File: src/rtl/param_seq_processor_if.sv
// Instruction request / result bundle between an instruction source and param_seq_processor.
interface param_seq_processor_if #(
    parameter int DATA_WIDTH     = 8,
    parameter int REG_ADDR_WIDTH = 3
);
    logic                          start;
    logic [3+2*REG_ADDR_WIDTH-1:0] func;
    logic [DATA_WIDTH-1:0]         dataIn;
    logic [DATA_WIDTH-1:0]         dataOut;
    logic                          busy;
    logic                          done;
    logic                          carry;
    logic                          zero;

    modport master (output start, func, dataIn, input dataOut, busy, done, carry, zero);
    modport slave  (input start, func, dataIn, output dataOut, busy, done, carry, zero);
endinterface

File: src/rtl/param_seq_processor.sv
// Multi-cycle register-file processor: one instruction per start/done handshake,
// with carry/zero flags, an iterative shift-add multiply and a registered output port.
module param_seq_processor #(
    parameter int DATA_WIDTH     = 8,
    parameter int REG_ADDR_WIDTH = 3
) (
    input logic                  clock,
    input logic                  reset,
    param_seq_processor_if.slave bus
);
    localparam int W    = DATA_WIDTH;
    localparam int A    = REG_ADDR_WIDTH;
    localparam int NREG = 1 << A;
    localparam int FW   = 3 + 2 * A;
    localparam int CW   = $clog2(W + 1);

    localparam logic [2:0] OP_LOAD = 3'b000;
    localparam logic [2:0] OP_MOVE = 3'b001;
    localparam logic [2:0] OP_ADD  = 3'b010;
    localparam logic [2:0] OP_SUB  = 3'b011;
    localparam logic [2:0] OP_AND  = 3'b100;
    localparam logic [2:0] OP_MUL  = 3'b101;
    localparam logic [2:0] OP_OUT  = 3'b110;

    typedef enum logic [1:0] {S_IDLE, S_EXEC, S_MUL, S_DONE} state_t;
    state_t state, stateNext;

    logic [FW-1:0]    funcReg;
    logic [W-1:0]     dataInReg;
    logic [W-1:0]     regFile [NREG];
    logic [W-1:0]     dataOutReg;
    logic             carryReg;
    logic             zeroReg;
    logic [2*W-1:0]   acc;
    logic [2*W-1:0]   mcand;
    logic [W-1:0]     mplier;
    logic [CW-1:0]    iter;

    logic [2:0]       opCode;
    logic [A-1:0]     rx;
    logic [A-1:0]     ry;
    logic [W-1:0]     opA;
    logic [W-1:0]     opB;
    logic [W:0]       sum;
    logic [W:0]       diff;
    logic [2*W-1:0]   accNext;
    logic [W-1:0]     aluRes;
    logic             aluCarry;
    logic             wrReg;
    logic             wrFlags;
    logic             wrOut;
    logic             capture;
    logic             execStep;
    logic             mulStep;
    logic             mulLast;

    assign opCode  = funcReg[FW-1 -: 3];
    assign rx      = funcReg[2*A-1 -: A];
    assign ry      = funcReg[A-1:0];
    assign opA     = regFile[rx];
    assign opB     = regFile[ry];
    assign sum     = {1'b0, opA} + {1'b0, opB};
    // Bit W of the extended difference is the borrow (set iff opA < opB).
    assign diff    = {1'b0, opA} - {1'b0, opB};
    assign accNext = mplier[0] ? acc + mcand : acc;
    assign mulLast = (iter == CW'(W - 1));

    always_ff @(posedge clock or posedge reset) begin
        if (reset) state <= S_IDLE;
        else       state <= stateNext;
    end

    always_comb begin
        stateNext = state;
        case (state)
            S_IDLE:  if (bus.start) stateNext = S_EXEC;
            S_EXEC:  stateNext = (opCode == OP_MUL) ? S_MUL : S_DONE;
            S_MUL:   if (mulLast) stateNext = S_DONE;
            S_DONE:  stateNext = S_IDLE;
            default: stateNext = S_IDLE;
        endcase
    end

    always_comb begin
        capture  = 1'b0;
        execStep = 1'b0;
        mulStep  = 1'b0;
        bus.busy = 1'b1;
        bus.done = 1'b0;
        case (state)
            S_IDLE: begin
                bus.busy = 1'b0;
                capture  = bus.start;
            end
            S_EXEC:  execStep = 1'b1;
            S_MUL:   mulStep  = 1'b1;
            S_DONE:  bus.done = 1'b1;
            default: ;
        endcase
    end

    always_comb begin
        aluRes   = opB;
        aluCarry = carryReg;
        wrReg    = 1'b0;
        wrFlags  = 1'b0;
        wrOut    = 1'b0;
        case (opCode)
            OP_LOAD: begin aluRes = dataInReg; wrReg = 1'b1; end
            OP_MOVE: begin aluRes = opB; wrReg = 1'b1; end
            OP_ADD:  begin aluRes = sum[W-1:0]; aluCarry = sum[W]; wrReg = 1'b1; wrFlags = 1'b1; end
            OP_SUB:  begin aluRes = diff[W-1:0]; aluCarry = diff[W]; wrReg = 1'b1; wrFlags = 1'b1; end
            OP_AND:  begin aluRes = opA & opB; aluCarry = 1'b0; wrReg = 1'b1; wrFlags = 1'b1; end
            OP_OUT:  wrOut = 1'b1;
            default: ;
        endcase
    end

    always_ff @(posedge clock or posedge reset) begin
        if (reset) begin
            funcReg    <= '0;
            dataInReg  <= '0;
            dataOutReg <= '0;
            carryReg   <= 1'b0;
            zeroReg    <= 1'b0;
            acc        <= '0;
            mcand      <= '0;
            mplier     <= '0;
            iter       <= '0;
            for (int i = 0; i < NREG; i++) regFile[i] <= '0;
        end else begin
            if (capture) begin
                funcReg   <= bus.func;
                dataInReg <= bus.dataIn;
            end
            if (execStep) begin
                if (opCode == OP_MUL) begin
                    acc    <= '0;
                    mcand  <= {{W{1'b0}}, opA};
                    mplier <= opB;
                    iter   <= '0;
                end
                if (wrReg) regFile[rx] <= aluRes;
                if (wrFlags) begin
                    carryReg <= aluCarry;
                    zeroReg  <= (aluRes == '0);
                end
                if (wrOut) dataOutReg <= opA;
            end
            // Fixed W-iteration shift-add; the final step commits straight from accNext.
            if (mulStep) begin
                acc    <= accNext;
                mcand  <= mcand << 1;
                mplier <= mplier >> 1;
                iter   <= iter + CW'(1);
                if (mulLast) begin
                    regFile[rx] <= accNext[W-1:0];
                    carryReg    <= |accNext[2*W-1:W];
                    zeroReg     <= (accNext[W-1:0] == '0);
                end
            end
        end
    end

    assign bus.dataOut = dataOutReg;
    assign bus.carry   = carryReg;
    assign bus.zero    = zeroReg;
endmodule

File: src/flat_wrapper.sv
// flat-port wrapper written by rule: the top's interface ports become plain ports
module param_seq_processor_flat 
#(
    parameter int DATA_WIDTH     = 8,
    parameter int REG_ADDR_WIDTH = 3
)
  (clock, reset, bus_start, bus_func, bus_dataIn, bus_dataOut, bus_busy, bus_done, bus_carry, bus_zero);
  param_seq_processor_if #(.DATA_WIDTH(DATA_WIDTH), .REG_ADDR_WIDTH(REG_ADDR_WIDTH)) bus_i ();
  input logic clock;
  input logic reset;
  input wire logic [$bits(bus_i.start)-1:0] bus_start;
  input wire logic [$bits(bus_i.func)-1:0] bus_func;
  input wire logic [$bits(bus_i.dataIn)-1:0] bus_dataIn;
  output wire logic [$bits(bus_i.dataOut)-1:0] bus_dataOut;
  output wire logic [$bits(bus_i.busy)-1:0] bus_busy;
  output wire logic [$bits(bus_i.done)-1:0] bus_done;
  output wire logic [$bits(bus_i.carry)-1:0] bus_carry;
  output wire logic [$bits(bus_i.zero)-1:0] bus_zero;
  assign bus_i.start = bus_start;
  assign bus_i.func = bus_func;
  assign bus_i.dataIn = bus_dataIn;
  assign bus_dataOut = bus_i.dataOut;
  assign bus_busy = bus_i.busy;
  assign bus_done = bus_i.done;
  assign bus_carry = bus_i.carry;
  assign bus_zero = bus_i.zero;
  param_seq_processor #(.DATA_WIDTH(DATA_WIDTH), .REG_ADDR_WIDTH(REG_ADDR_WIDTH)) u_core (.clock(clock), .reset(reset), .bus(bus_i));
endmodule
File: config.mk
export PLATFORM = asap7
export DESIGN_NAME = param_seq_processor_flat
export DESIGN_NICKNAME = d
export VERILOG_FILES = /design/src/rtl/param_seq_processor_if.sv /design/src/rtl/param_seq_processor.sv /design/src/flat_wrapper.sv
export SDC_FILE = /design/constraint.sdc
export NUM_CORES = 1
export LEC_CHECK = 0
export BUFFER_PORTS_ARGS = -buffer_cell BUFx2_ASAP7_75t_R
export CAP_MARGIN = 0
export CORE_MARGIN = 1.2
export CORE_UTILIZATION = 35
export CORNER = TC
export DETAILED_ROUTE_END_ITERATION = 7
export GPL_ROUTABILITY_DRIVEN = 1
export PLACE_DENSITY_LB_ADDON = 0.2
export SLEW_MARGIN = 25
export SYNTH_ARGS = -nofsm -noshare
export SYNTH_HDL_FRONTEND = slang
export SYNTH_SLANG_ARGS = --single-unit
File: constraint.sdc
# times in ps, capacitances in fF
create_clock -name clock -period 1230 [get_ports clock]
set_clock_uncertainty 5 [all_clocks]
set_input_delay 61.5 -clock clock [delete_from_list [all_inputs] [get_ports clock]]
set_output_delay 61.5 -clock clock [all_outputs]
set_load 0.5 [all_outputs]
Word-level counts from Yosys, hierarchy flattened. Index checks and enable logic that the tools add are counted.

$add $sub $neg: 4. Magnitude comparators: 3. Bitwise logic cells: 3. Muxes and demuxes: 49. Eq/ne operators: 12. Reductions and logical operators: 13.

Operators with widths (number): 2-to-1 mux 64 bit (4); bitwise mux 64 bit (2); 2-to-1 mux 16 bit (7); 2-to-1 mux 8 bit (8); binary-select mux 8 bit (select 3 bit) (2); one-hot mux 8 bit (4 select lines) (1); demux 8 bit (select 3 bit) (1); 2-to-1 mux 1 bit (17); adder 16 bit (1); zero test 8 bit (2); 2-to-1 mux 4 bit (3); adder 8 x 8 -> 9 bit (1); == test 3 bit, second input constant (3); subtractor 8 x 8 -> 9 bit (1); AND 8 bit (1); >= comparator 4 bit, second input constant (2); inverter 3 -> 4 bit (2); one-hot mux 2 bit (4 select lines) (1); OR reduction 8 bit (1); == test 3 x 2 -> 1 bit, second input constant (2); AND reduction 2 bit (3); OR reduction 5 bit (1); adder 4 x 1 -> 4 bit, second input constant (1); == test 2 bit, second input constant (2); 13 further kinds (15).

Output and inout port bits: 12. Input bits: 20. Word-level logic and storage cells: 102. Bits in registers: 137.

Longest topological paths before layout. Gate-level depths: netlist of run 1.

Depth in word-level cells: 12. Gate-level depth with buffers: 18. Mapped depth without buffers: 15.

Worst setup path after synthesis of run 1. No wires, ideal clock.

Path type: register to register. From: reg u_core.funcReg[4]. To: reg u_core.zeroReg, in the netlist u_core.bus.zero. Setup slack: 622.5 ps. Library setup time: 23.8 ps. Arrival: 578.7 ps. Stages on the path, launching flop included: 19. Required time: 1201.2 ps. Path buffers: 4. Clock period less this slack: 607.5 ps. Cells stage by stage: DFFASRHQNx1 BUFx12f BUFx12f BUFx6f OA211x2 OA21x2 AOI211x1 NOR2x1 FAx1 AND2x2 AO21x1 XNOR2x2 XNOR2x2 AO21x1 BUFx3 OR5x1 OR5x1 OR4x1 AOI21x1.

Longest elaborated chain between the ends: 11. Elaborated cells on any way between the ends: 13. Those cells by class: 2 x add/sub; 8 x mux; 2 x bitwise; 1 x reduce/logical.

RTL lines: start, declared (line param_seq_processor.sv:28) `logic [FW-1:0] funcReg;`; start signal, assigned (line param_seq_processor.sv:133) `funcReg <= bus.func;`; inverter 3 -> 4 bit (not written as such) (*) (line param_seq_processor.sv:60) `assign opA = regFile[rx];`; binary-select mux 8 bit (select 3 bit) (*) (line param_seq_processor.sv:60); 2-to-1 mux 8 bit (not written as such) (*) (2 in series) (line param_seq_processor.sv:60); subtractor 8 x 8 -> 9 bit, or another cell as far along (line param_seq_processor.sv:64) `assign diff = {1'b0, opA} - {1'b0, opB};`; one-hot mux 8 bit (4 select lines) (*) (line param_seq_processor.sv:108) `case (opCode)`; zero test 8 bit (*) (line param_seq_processor.sv:146) `zeroReg <= (aluRes == '0);`; 2-to-1 mux 1 bit (*) (line param_seq_processor.sv:144) `if (wrFlags) begin`; 2-to-1 mux 1 bit (*) (line param_seq_processor.sv:136) `if (execStep) begin`; 2-to-1 mux 1 bit (line param_seq_processor.sv:156) `if (mulLast) begin`; 2-to-1 mux 1 bit (*) (line param_seq_processor.sv:151) `if (mulStep) begin`; end signal, assigned (line param_seq_processor.sv:146); end signal, assigned (line param_seq_processor.sv:159) `zeroReg <= (accNext[W-1:0] == '0);`; end, declared (line param_seq_processor.sv:33) `logic zeroReg;`.

Mark *: on every way between the ends. The rest lies on a longest branch, timed or not. The select of a mux whose other input is x is not followed. A chain may end at the register's enable or synchronous reset.

Worst setup path in the final report of run 1.
From: reg u_core.funcReg[5]. To: reg u_core.zeroReg, in the netlist u_core.bus.zero.

Same word-level chain as after synthesis.

==> results by group, run 1 <==
Global route
  • Largest net degree at the start of global routing: 78
  • Global-route wire length before repair: about 6100 µm
  • GR Util M2: between 20% and 30%
  • Grt total ovfl: 0
  • Grt M3 use: between 10% and 20%
  • Gr usage total: 9.37%
  • GRT M4 Usage: around 2.1%
  • Vias in the first global route: a little under 10000
  • Gr busiest metal: M2

STA
  • Setup repair after global routing missed its margin: false
  • Min cycle time layout: roughly 790 ps
  • TNS Setup: 0 ps
  • Fmax: between 1000 and 1500 MHz
  • Rel. slew slack: 29.7%
  • Fin crit share: around 64%
  • Max Slew Vio Count: 0
  • Final setup violation count: 0
  • Final Hold Viols: 0
  • Worst slew pin tran: about 220 ps

Routing
  • M2 wire length: 1710 µm
  • Routed length on M3: 2020 µm
  • WL/cell: around 2.9 µm
  • Routed wire length: 4180 µm
  • Post-DRT Antenna Nets: 0
  • Vias per std cell: ~8.1
  • 1st-iter DRT viols: ~370
  • Initial DRT Pass Iterations: 4
  • DRC: 0
  • Vias: ~12000
  • M4 WL: 339 µm

Logic synthesis
  • Post-synthesis compound-gate area fraction: between 30% and 40%
  • XOR/XNOR Fraction of Synth Area: 4.49%
  • Post-synthesis adder-cell area fraction: under 10%
  • Seq/Total Area, Yosys: about 35%
  • Syn. warnings: 1
  • Most frequent cell after synthesis: DFFASRHQNx1
  • Synthesized flop and latch total: approximately 140
  • Main area contributors after synthesis: DFFASRHQNx1 35%, NAND2x1 6.1%, OA21x2 5.9%
  • Avg Cell Area, Syn: roughly 0.14 µm²
  • Cell count after synthesis: between 1000 and 1500
  • Post-synth top cells: 137 x DFFASRHQNx1, 105 x NAND2x1, 87 x OA21x2
  • Post-synthesis simple-gate area fraction: 21.6%
  • Largest family of logic cells by synthesized area: compound AO/OA/AOI/OAI gates
  • Top_reg_cell synth: DFFASRHQNx1
  • Synthesized area: 150 µm²
  • Async SR Flop Fraction: between 90% and 100%
  • Cell taking the most area after synthesis: DFFASRHQNx1
  • Synth top area share: approximately a third
  • Post-synthesis cell type count: a little over 50

Run
  • Max-cap violations: 0

Critical path
  • WP data required: around 1300 ps
  • CP Class: reg2reg
  • Startpoint class of the critical path: flip-flop
  • Worst-path fanout max: 43
  • Crit. End Element: flip-flop
  • CP Data Arrival Time: roughly 850 ps

CTS
  • Post-CTS Repair Setup Buffers: 0
  • Worst-Skew Late Latency: between 90 and 100 ps
  • CTS tree: built
  • Clock Path Buffers: 2
  • Root Driver: BUFx4
  • Quantity of hold-fixing buffers added after cts: 35
  • Sinks on Clock Net: between 100 and 150
  • CTS Buf Count: 17
  • Reg clk slew, reported paths: approximately 16 ps
  • Post_cts resized: 0
  • H-Tree Level Count: 4

Layout
  • Register area: about 52 µm²
  • Synthesis-to-finish area growth: 10.7%
  • # fillers: about 2100
  • Diode count: 0
  • Non-filler instance count after layout: about 1400
  • Multi-input gate area: 87.8 µm²
  • Share of post-route cells with drive strength above 1: roughly a third
  • Final #Nets: around 1300

Floorplanning
  • Rows: 76
  • Num ports: 32
  • Core ar.: 423 µm²
  • Die Area: about 530 µm²
  • DIE HEIGHT: 23.1 µm
  • Initial Utilization: approximately 35%
  • Die extent in x: ~23 µm

Worst hold path
  • Hold Path Class: in2reg

Placed design
  • Gpl congestion: ~0.6
  • Port Buf Inserts: 31
  • Detailed Place HPWL: just over 3000 µm
  • Cells after DPL: between 1000 and 1500

Power and ir drop
  • VDD IR max: 2.45 mV
  • Leakage power total: 117 nW
  • Power density cells: approximately 7300 mW/mm²

Run status
  • Status: finished clean
-- kinds of logic after synthesis --
logic type,count (synthesis)
AO/OA/AOI/OAI,392
AND/OR/NAND/NOR,357
buffers and inverters,161
flip-flops,137
XOR/XNOR,42
adder cells (fa/ha/maj),18
other,1
-- cell type report --
class                   count  share of cell area [%]
multi-input cells         809                    52.9
flip-flops and latches    137                    31.3
repair buffers             78                    3.97
tie cells                 137                    3.61
well taps                 152                    2.67
clock buffers              21                    2.49
inverters                  89                    2.43
clock inverters            11                   0.632
-- power by group --
| group | leakage [nW] | switching, mW | total (mW) | internal, mW |
|---|---|---|---|---|
| Clock | 7.40 | 0.0598 | 0.134 | 0.0740 |
| Sequential | 22.5 | 0.0908 | 0.296 | 0.205 |
| Combinational | 87.4 | 0.436 | 0.776 | 0.339 |
-- metrics by stage --
stage	setup slack, ps	power [mW]	area, µm²	hold WS [ps]	util (%)
5_1_grt	423	1.25	166	1.06	39.2
3_3_place_gp	472	1.06	157	66.0	37.1
4_1_cts	459	1.20	165	3.59	39.0
3_5_place_dp	462	1.06	157	65.9	37.2
6_report	444	1.21	166	9.68	39.2
2_1_floorplan	623	0.955	156	62.5	-
-- cells in the final DEF (no fill, tap or decap), drive strengths merged, types with 25 or more instances in the layout --
cell type  instances
AO32              25
TIEHI            137
OR2               25
OA211             44
OR3               62
AND3              42
AOI22             27
BUF               99
AO21              83
DFFASRHQN        137
NOR2              36
AND2              55
INV              100
OA21              87
OAI21             30
NAND2            107
-- registers in the layout (all words and copies together), names as in the netlist --
name,flops
u_core.mplier,8
u_core.regFile,64
u_core.funcReg,9
u_core.bus.dataOut,8
u_core.mcand,16
u_core.state,2
u_core.bus.zero,1
u_core.acc,16
u_core.dataInReg,8
u_core.iter,4
u_core.bus.carry,1
-- critical path: stages, from the launching register on --
cell and delay, ps:
DFFASRHQNx1 55, BUFx3 58, INVx1 94, OA211x2 72, OA21x2 26, AOI211x1 47
NOR2x1 38, FAx1 38, AND2x2 29, AO21x1 17, XNOR2x2 36, XNOR2x2 26
AO21x1 45, OR5x1 54, OR5x1 49, OR4x1 41, AOI21x1 13
-- routing by layer --
metal | vias up | part of all wire [%]
M1 | 4152 | -
M4 | 75 | 8.1
M2 | 6736 | 41
M3 | 670 | 48
M7 | - | 0
M5 | 0 | 2.7
M6 | 0 | 0
-- path summary, 6_finish.rpt --
kind                                    from             endpoint  slack, ps  cells after the start
max reg2reg                u_core.funcReg[5]      u_core.bus.zero        444                     16
max in group asynchronous              reset   u_core.regFile[19]       1072                      6
min reg2reg                 u_core.mcand[13]     u_core.mcand[14]         65                      1
min in group asynchronous              reset  u_core.dataInReg[4]         17                      5
min                                bus_start      u_core.state[0]         10                      3
max                        u_core.funcReg[5]      u_core.bus.zero        444                     16
Note: power is estimated with default switching activity, not from simulation.
==> inputs of run 2 (changes only) <==
==> constraint.sdc (replaced) <==
# times in ps, capacitances in fF
create_clock -name clock -period 705 [get_ports clock]
set_clock_uncertainty 5 [all_clocks]
set_input_delay 35.25 -clock clock [delete_from_list [all_inputs] [get_ports clock]]
set_output_delay 35.25 -clock clock [all_outputs]
set_load 0.5 [all_outputs]
==> results by group, run 2 (synthesis results as in run 1) <==
Floorplanning
  • Initial Utilization: between 30% and 40%
  • Num ports: 32
  • Core ar.: roughly 420 µm²
  • DIE HEIGHT: 23.1 µm
  • Die Area: 534 µm²
  • Die extent in x: about 23 µm
  • Rows: 76

Routing
  • Vias per std cell: roughly 8.1
  • Routed wire length: ~4300 µm
  • DRC: 0
  • Post-DRT Antenna Nets: 0
  • Vias: about 12000
  • Initial DRT Pass Iterations: 4
  • Top sig layer: M5
  • M2 wire length: about 1800 µm
  • M4 WL: between 300 and 400 µm
  • Routed length on M3: between 2000 and 2500 µm
  • WL/cell: about 2.9 µm
  • 1st-iter DRT viols: between 300 and 400

Layout
  • Largest Register: u_core.regFile
  • Max reg flops: 64
  • Leading registers by flop count: u_core.regFile (64), u_core.acc (16), u_core.mcand (16)
  • Synthesis-to-finish area growth: 11.7%
  • Most frequent cells in the layout: 137 x DFFASRHQNx1, 137 x TIEHIx1, 105 x NAND2x1
  • Final #Nets: roughly 1300
  • Final Util: 39.6%
  • Diode count: 0
  • Share of post-route cells with drive strength above 1: about a third
  • Cell area after layout: between 150 and 200 µm²

Critical path
  • Crit. End Element: flip-flop
  • Worst-path fanout max: 15
  • CP Class: reg2reg
  • CP Data Arrival Time: between 600 and 700 ps
  • Startpoint class of the critical path: flip-flop
  • WP data required: roughly 770 ps

Run status
  • Status: finished clean

CTS
  • Post-CTS Repair Setup Buffers: 0
  • CTS Buf Count: 17
  • Reg clk slew, reported paths: ~16 ps
  • Clock Path Buffers: 2
  • CTS tree: built
  • Post_cts resized: 0
  • Sinks on Clock Net: 137
  • H-Tree Level Count: 4
  • Worst-Skew Late Latency: between 80 and 90 ps
  • Root Driver: BUFx4

STA
  • Hold Slack: between 10 and 15 ps
  • Final setup violation count: 0
  • Fmax: ~1600 MHz
  • Setup repair after global routing missed its margin: false
  • Setup ws final: about 74 ps
  • Fin crit share: between 80 and 90%
  • Min cycle time layout: between 600 and 700 ps
  • TNS Setup: 0 ps
  • Rel. slew slack: approximately a quarter
  • Max Slew Vio Count: 0
  • Worst slew pin tran: roughly 240 ps
  • Final Hold Viols: 0

Placed design
  • Gpl congestion: around 0.6
  • Worst slack at placement: just under 80 ps
  • Placement Cell Area: 158 µm²
  • Detailed Place HPWL: approximately 3200 µm
  • Port Buf Inserts: 31

Global route
  • Global-route wire length before repair: a little over 6000 µm
  • Largest net degree at the start of global routing: 88
  • Vias in the first global route: 9929
  • Grt total ovfl: 0
  • Gr usage total: 9.56%

Worst hold path
  • Hold Path Class: in2reg

Power and ir drop
  • Leakage power total: 118 nW
  • Power density cells: roughly 13000 mW/mm²
  • VDD IR max: approximately 4.0 mV

Run
  • Max-cap violations: 0
[run 2: final cells by class]
type                    count  area, µm²
fillers                  2142        256
multi-input cells         809       87.8
flip-flops and latches    137       51.9
repair buffers            103       7.90
tie cells                 137       5.99
clock buffers              25       4.58
well taps                 152       4.43
inverters                  89       4.04
clock inverters             7      0.846
[run 2: report_power, final]
part           internal [mW]  switching (mW)
Sequential             0.358           0.160
Combinational          0.617           0.777
Clock                  0.137          0.0999
[run 2: repair_timing]
| item | CTS | global route |
|---|---|---|
| hold buffers | 57 | 0 |
| endpoints found under the hold margin | 68 | 0 |
| endpoints found under the setup margin | 0 | 0 |
[run 2: layer usage]
| layer | up-vias | global-route usage (%) |
|---|---|---|
| M3 | 729 | 18.6 |
| M1 | 4202 | - |
| M5 | 0 | 1.84 |
| M4 | 78 | 2.92 |
| M7 | - | 0 |
| M2 | 6840 | 23.3 |
| M6 | 0 | 0 |
[run 2: worst paths after layout]
path                                      endpoint              start  cells past startpoint  slack [ps]
worst max-delay path               u_core.bus.zero  u_core.funcReg[4]                     15          74
worst min-delay path             u_core.funcReg[6]        bus_func[6]                      5          14
worst max register to register     u_core.bus.zero  u_core.funcReg[4]                     15          74
worst min register to register    u_core.mcand[13]   u_core.mcand[12]                      1          63
max in group asynchronous       u_core.regFile[33]              reset                      6         545
min in group asynchronous       u_core.regFile[18]              reset                      5          14
[run 2: stage by stage]
step,power (mW),instances
2_1_floorplan,1.67,1244
3_3_place_gp,1.88,1370
3_5_place_dp,1.88,1370
4_1_cts,2.14,1459
5_1_grt,2.22,1459
6_report,2.15,1459
[run 2: worst max-delay path, cell delays in order, from the launching register on]
cell,delay [ps]
DFFASRHQNx1,93
INVx2,48
AND2x2,40
AO32x1,38
AOI211x1,48
INVx4,27
FAx1,32
AND2x2,28
AO21x1,17
XNOR2x2,35
XNOR2x2,25
AO21x1,22
OR5x1,44
OR5x1,49
OR4x1,41
AOI21x1,13
==> inputs of run 3 (changes only) <==
--- a/config.mk
+++ b/config.mk
@@ -5,6 +5,7 @@
 export SDC_FILE = /design/constraint.sdc
 export NUM_CORES = 1
 export LEC_CHECK = 0
+export ABC_AREA = 1
 export BUFFER_PORTS_ARGS = -buffer_cell BUFx2_ASAP7_75t_R
 export CAP_MARGIN = 0
 export CORE_MARGIN = 1.2
@@ -12,6 +13,7 @@
 export CORNER = TC
 export DETAILED_ROUTE_END_ITERATION = 7
 export GPL_ROUTABILITY_DRIVEN = 1
+export GPL_TIMING_DRIVEN = 0
 export PLACE_DENSITY_LB_ADDON = 0.2
 export SLEW_MARGIN = 25
 export SYNTH_ARGS = -nofsm -noshare
==> results by group, run 3 <==
Logic synthesis
  • Main area contributors after synthesis: DFFASRHQNx1 31%, NOR2x1 9.7%, AOI21x1 9.4%
  • Cell count after synthesis: around 1300
  • Seq/Total Area, Yosys: 31.5%
  • Syn. warnings: 1
  • Post-synthesis cell type count: 41
  • Avg Cell Area, Syn: 0.125 µm²
  • Synthesized area: 165 µm²
  • Synth top area share: between 30% and 40%
  • Synthesized flop and latch total: 137
  • Most frequent cell after synthesis: INVx1
  • Post-synth top cells: 197 x INVx1, 182 x NOR2x1, 138 x NAND2x1
  • Async SR Flop Fraction: 100%
  • Top_reg_cell synth: DFFASRHQNx1
  • Cell taking the most area after synthesis: DFFASRHQNx1

Critical path
  • CP Data Arrival Time: roughly 640 ps
  • CP Class: reg2reg
  • Crit. End Element: flip-flop
  • WP data required: between 700 and 800 ps
  • FF-to-FF path depth: 19
  • Crit path to: u_core.bus.zero
  • RR Endpoint: u_core.bus.zero
  • Startpoint class of the critical path: flip-flop
  • Crit path from: u_core.funcReg[0]
  • Worst-path fanout max: 10
  • Worst R2R Setup Slack: between 100 and 150 ps
  • R2r startpoint: u_core.funcReg[0]

Global route
  • Vias in the first global route: between 10000 and 15000
  • Grt total ovfl: 0
  • Global-route wire length before repair: about 6700 µm
  • Gr usage total: 9.29%
  • Largest net degree at the start of global routing: 44

Routing
  • Post-DRT Antenna Nets: 0
  • Vias per std cell: ~7.4
  • Initial DRT Pass Iterations: 4
  • 1st-iter DRT viols: 217
  • WL/cell: around 2.6 µm
  • DRC: 0
  • Routed wire length: between 4000 and 5000 µm
  • Vias: about 13000

STA
  • Final Hold Viols: 0
  • Rel. slew slack: 62.9%
  • TNS Setup: 0 ps
  • Setup repair after global routing missed its margin: false
  • Final setup violation count: 0
  • Fin crit share: about four fifths
  • Fmax: 1740 MHz
  • Worst slew pin tran: roughly 120 ps
  • Min cycle time layout: between 500 and 600 ps
  • Max Slew Vio Count: 0

Layout
  • Cell area after layout: about 190 µm²
  • Leading registers by flop count: u_core.regFile (64), u_core.acc (16), u_core.mcand (16)
  • Synthesis-to-finish area growth: 15.1%
  • # fillers: around 2300
  • Diode count: 0
  • Max reg flops: 64
  • Largest Register: u_core.regFile
  • Multi-input gate area: 96.4 µm²
  • Register area: between 50 and 60 µm²
  • Most frequent cells in the layout: 196 x INVx1, 182 x NOR2x1, 138 x NAND2x1
  • Final #Nets: 1580
  • Share of post-route cells with drive strength above 1: between 10% and 20%
  • Most common cell after layout, fill and taps aside: INVx1

CTS
  • CTS Buf Count: 17
  • Worst-Skew Late Latency: roughly 82 ps
  • Clock Path Buffers: 2
  • Post-CTS Repair Setup Buffers: 0
  • Sinks on Clock Net: 137
  • Root Driver: BUFx8
  • H-Tree Level Count: 4
  • Reg clk slew, reported paths: around 13 ps
  • CTS tree: built

Placed design
  • Placement Cell Area: around 180 µm²
  • Detailed Place HPWL: 3440 µm
  • Port Buf Inserts: 31
  • Gpl congestion: slightly below 0.6

Power and ir drop
  • Power density cells: between 10000 and 15000 mW/mm²
  • Leakage power total: between 100 and 150 nW
  • VDD IR max: about 4.7 mV

Floorplanning
  • Rows: 79
  • Die extent in x: roughly 24 µm
  • Core ar.: between 400 and 500 µm²
  • Initial Utilization: ~36%
  • DIE HEIGHT: 24.1 µm
  • Num ports: 32
  • Die Area: between 500 and 600 µm²

Run status
  • Status: finished clean

Worst hold path
  • Hold Path Class: in2async

Run
  • Max-cap violations: 0
[run 3: changes by cell type after synthesis, moves of 37 or more]
| cell | previous run | this run |
|---|---|---|
| OA211x2 | 44 | 7 |
| OAI21x1 | 30 | 96 |
| OA21x2 | 87 | 30 |
| OR3x1 | 61 | 2 |
| AOI21x1 | 18 | 133 |
| NOR2x1 | 36 | 182 |
| INVx1 | 84 | 197 |
[run 3: worst min path at each step]
stage | start | end | slack (ps) | depth (start not counted)
6_report | reset | u_core.regFile[23] | 0.6 | 4
5_1_grt | bus_func[1] | u_core.funcReg[1] | 0.1 | 4
4_1_cts | bus_func[4] | u_core.funcReg[4] | 0.04 | 4
3_5_place_dp | u_core.regFile[3] | u_core.regFile[3] | 53 | 1
3_3_place_gp | u_core.regFile[3] | u_core.regFile[3] | 53 | 1
2_1_floorplan | bus_func[1] | u_core.funcReg[1] | 38 | 1
[run 3: repair_timing]
| action | CTS | global route |
|---|---|---|
| resized for setup | 0 | 0 |
| setup endpoints to repair | 0 | 0 |
| endpoints found under the hold margin | 43 | 5 |
| hold buffers | 42 | 5 |
[run 3: per-layer routing]
layer	GRT usage, %	up-vias	wire length (µm)
M7	0	-	0
M6	0	0	0
M5	1.34	0	49
M4	2.09	54	351
M3	19.5	693	2300
M2	22.0	7389	1780
M1	-	4728	-
[run 3: where the power goes]
part	internal (mW)	leakage (nW)	switching [mW]	total (mW)
Combinational	0.549	107	1.03	1.58
Clock	0.182	10.7	0.125	0.307
Sequential	0.344	22.1	0.106	0.450
[run 3: logic make-up (layout without fill, tap and decap cells)]
logic type	after synthesis	in the layout	synth area share, %
adders and majority gates	4	4	0.451
xor gates and xnor gates	26	26	2.53
other	1	137	0.0265
DFF	137	137	31.5
AOI/OAI and AO/OA	448	448	31.5
and+or+nand+nor	434	434	24.0
buffers and inverters	271	384	9.99
[run 3: metrics by stage]
step | utilization (%) | hold WS, ps | power, mW | std cells | worst slack (ps)
after detailed placement | 38.7 | 52.9 | 2.01 | 1649 | 140
after global placement | 38.5 | 52.9 | 2.01 | 1646 | 130
after CTS | 41.0 | 0.0402 | 2.33 | 1723 | 134
final | 41.1 | 0.635 | 2.33 | 1728 | 129
after global routing | 41.1 | 0.0968 | 2.42 | 1728 | 107
after floorplan | - | 38.1 | 1.77 | 1457 | 210
[run 3: layout make-up]
cell class / count / share of cell area (%)
flip-flops and latches: 137 / 27.4
tie cells: 137 / 3.16
inverters: 204 / 4.85
repair buffers: 81 / 3.63
plain buffers: 67 / 3.86
well taps: 158 / 2.43
clock inverters: 13 / 0.937
clock buffers: 19 / 3.00
multi-input cells: 912 / 50.8
[run 3: worst max-delay path: stages, from the launching register on]
cell and delay, ps:
DFFASRHQNx1 65, BUFx12f 26, BUFx6f 28, BUFx4f 33, NAND2x1 15, AOI21x1 14
OAI21x1 13, NAND2x1 44, FAx1 95, AND3x1 32, NOR3x1 15, OA21x2 31
NAND3x1 24, NOR2x1 18, NAND3x1 19, NOR3x1 17, NAND2x1 17, NOR2x1 15
NAND2x1 16, AOI21x1 10
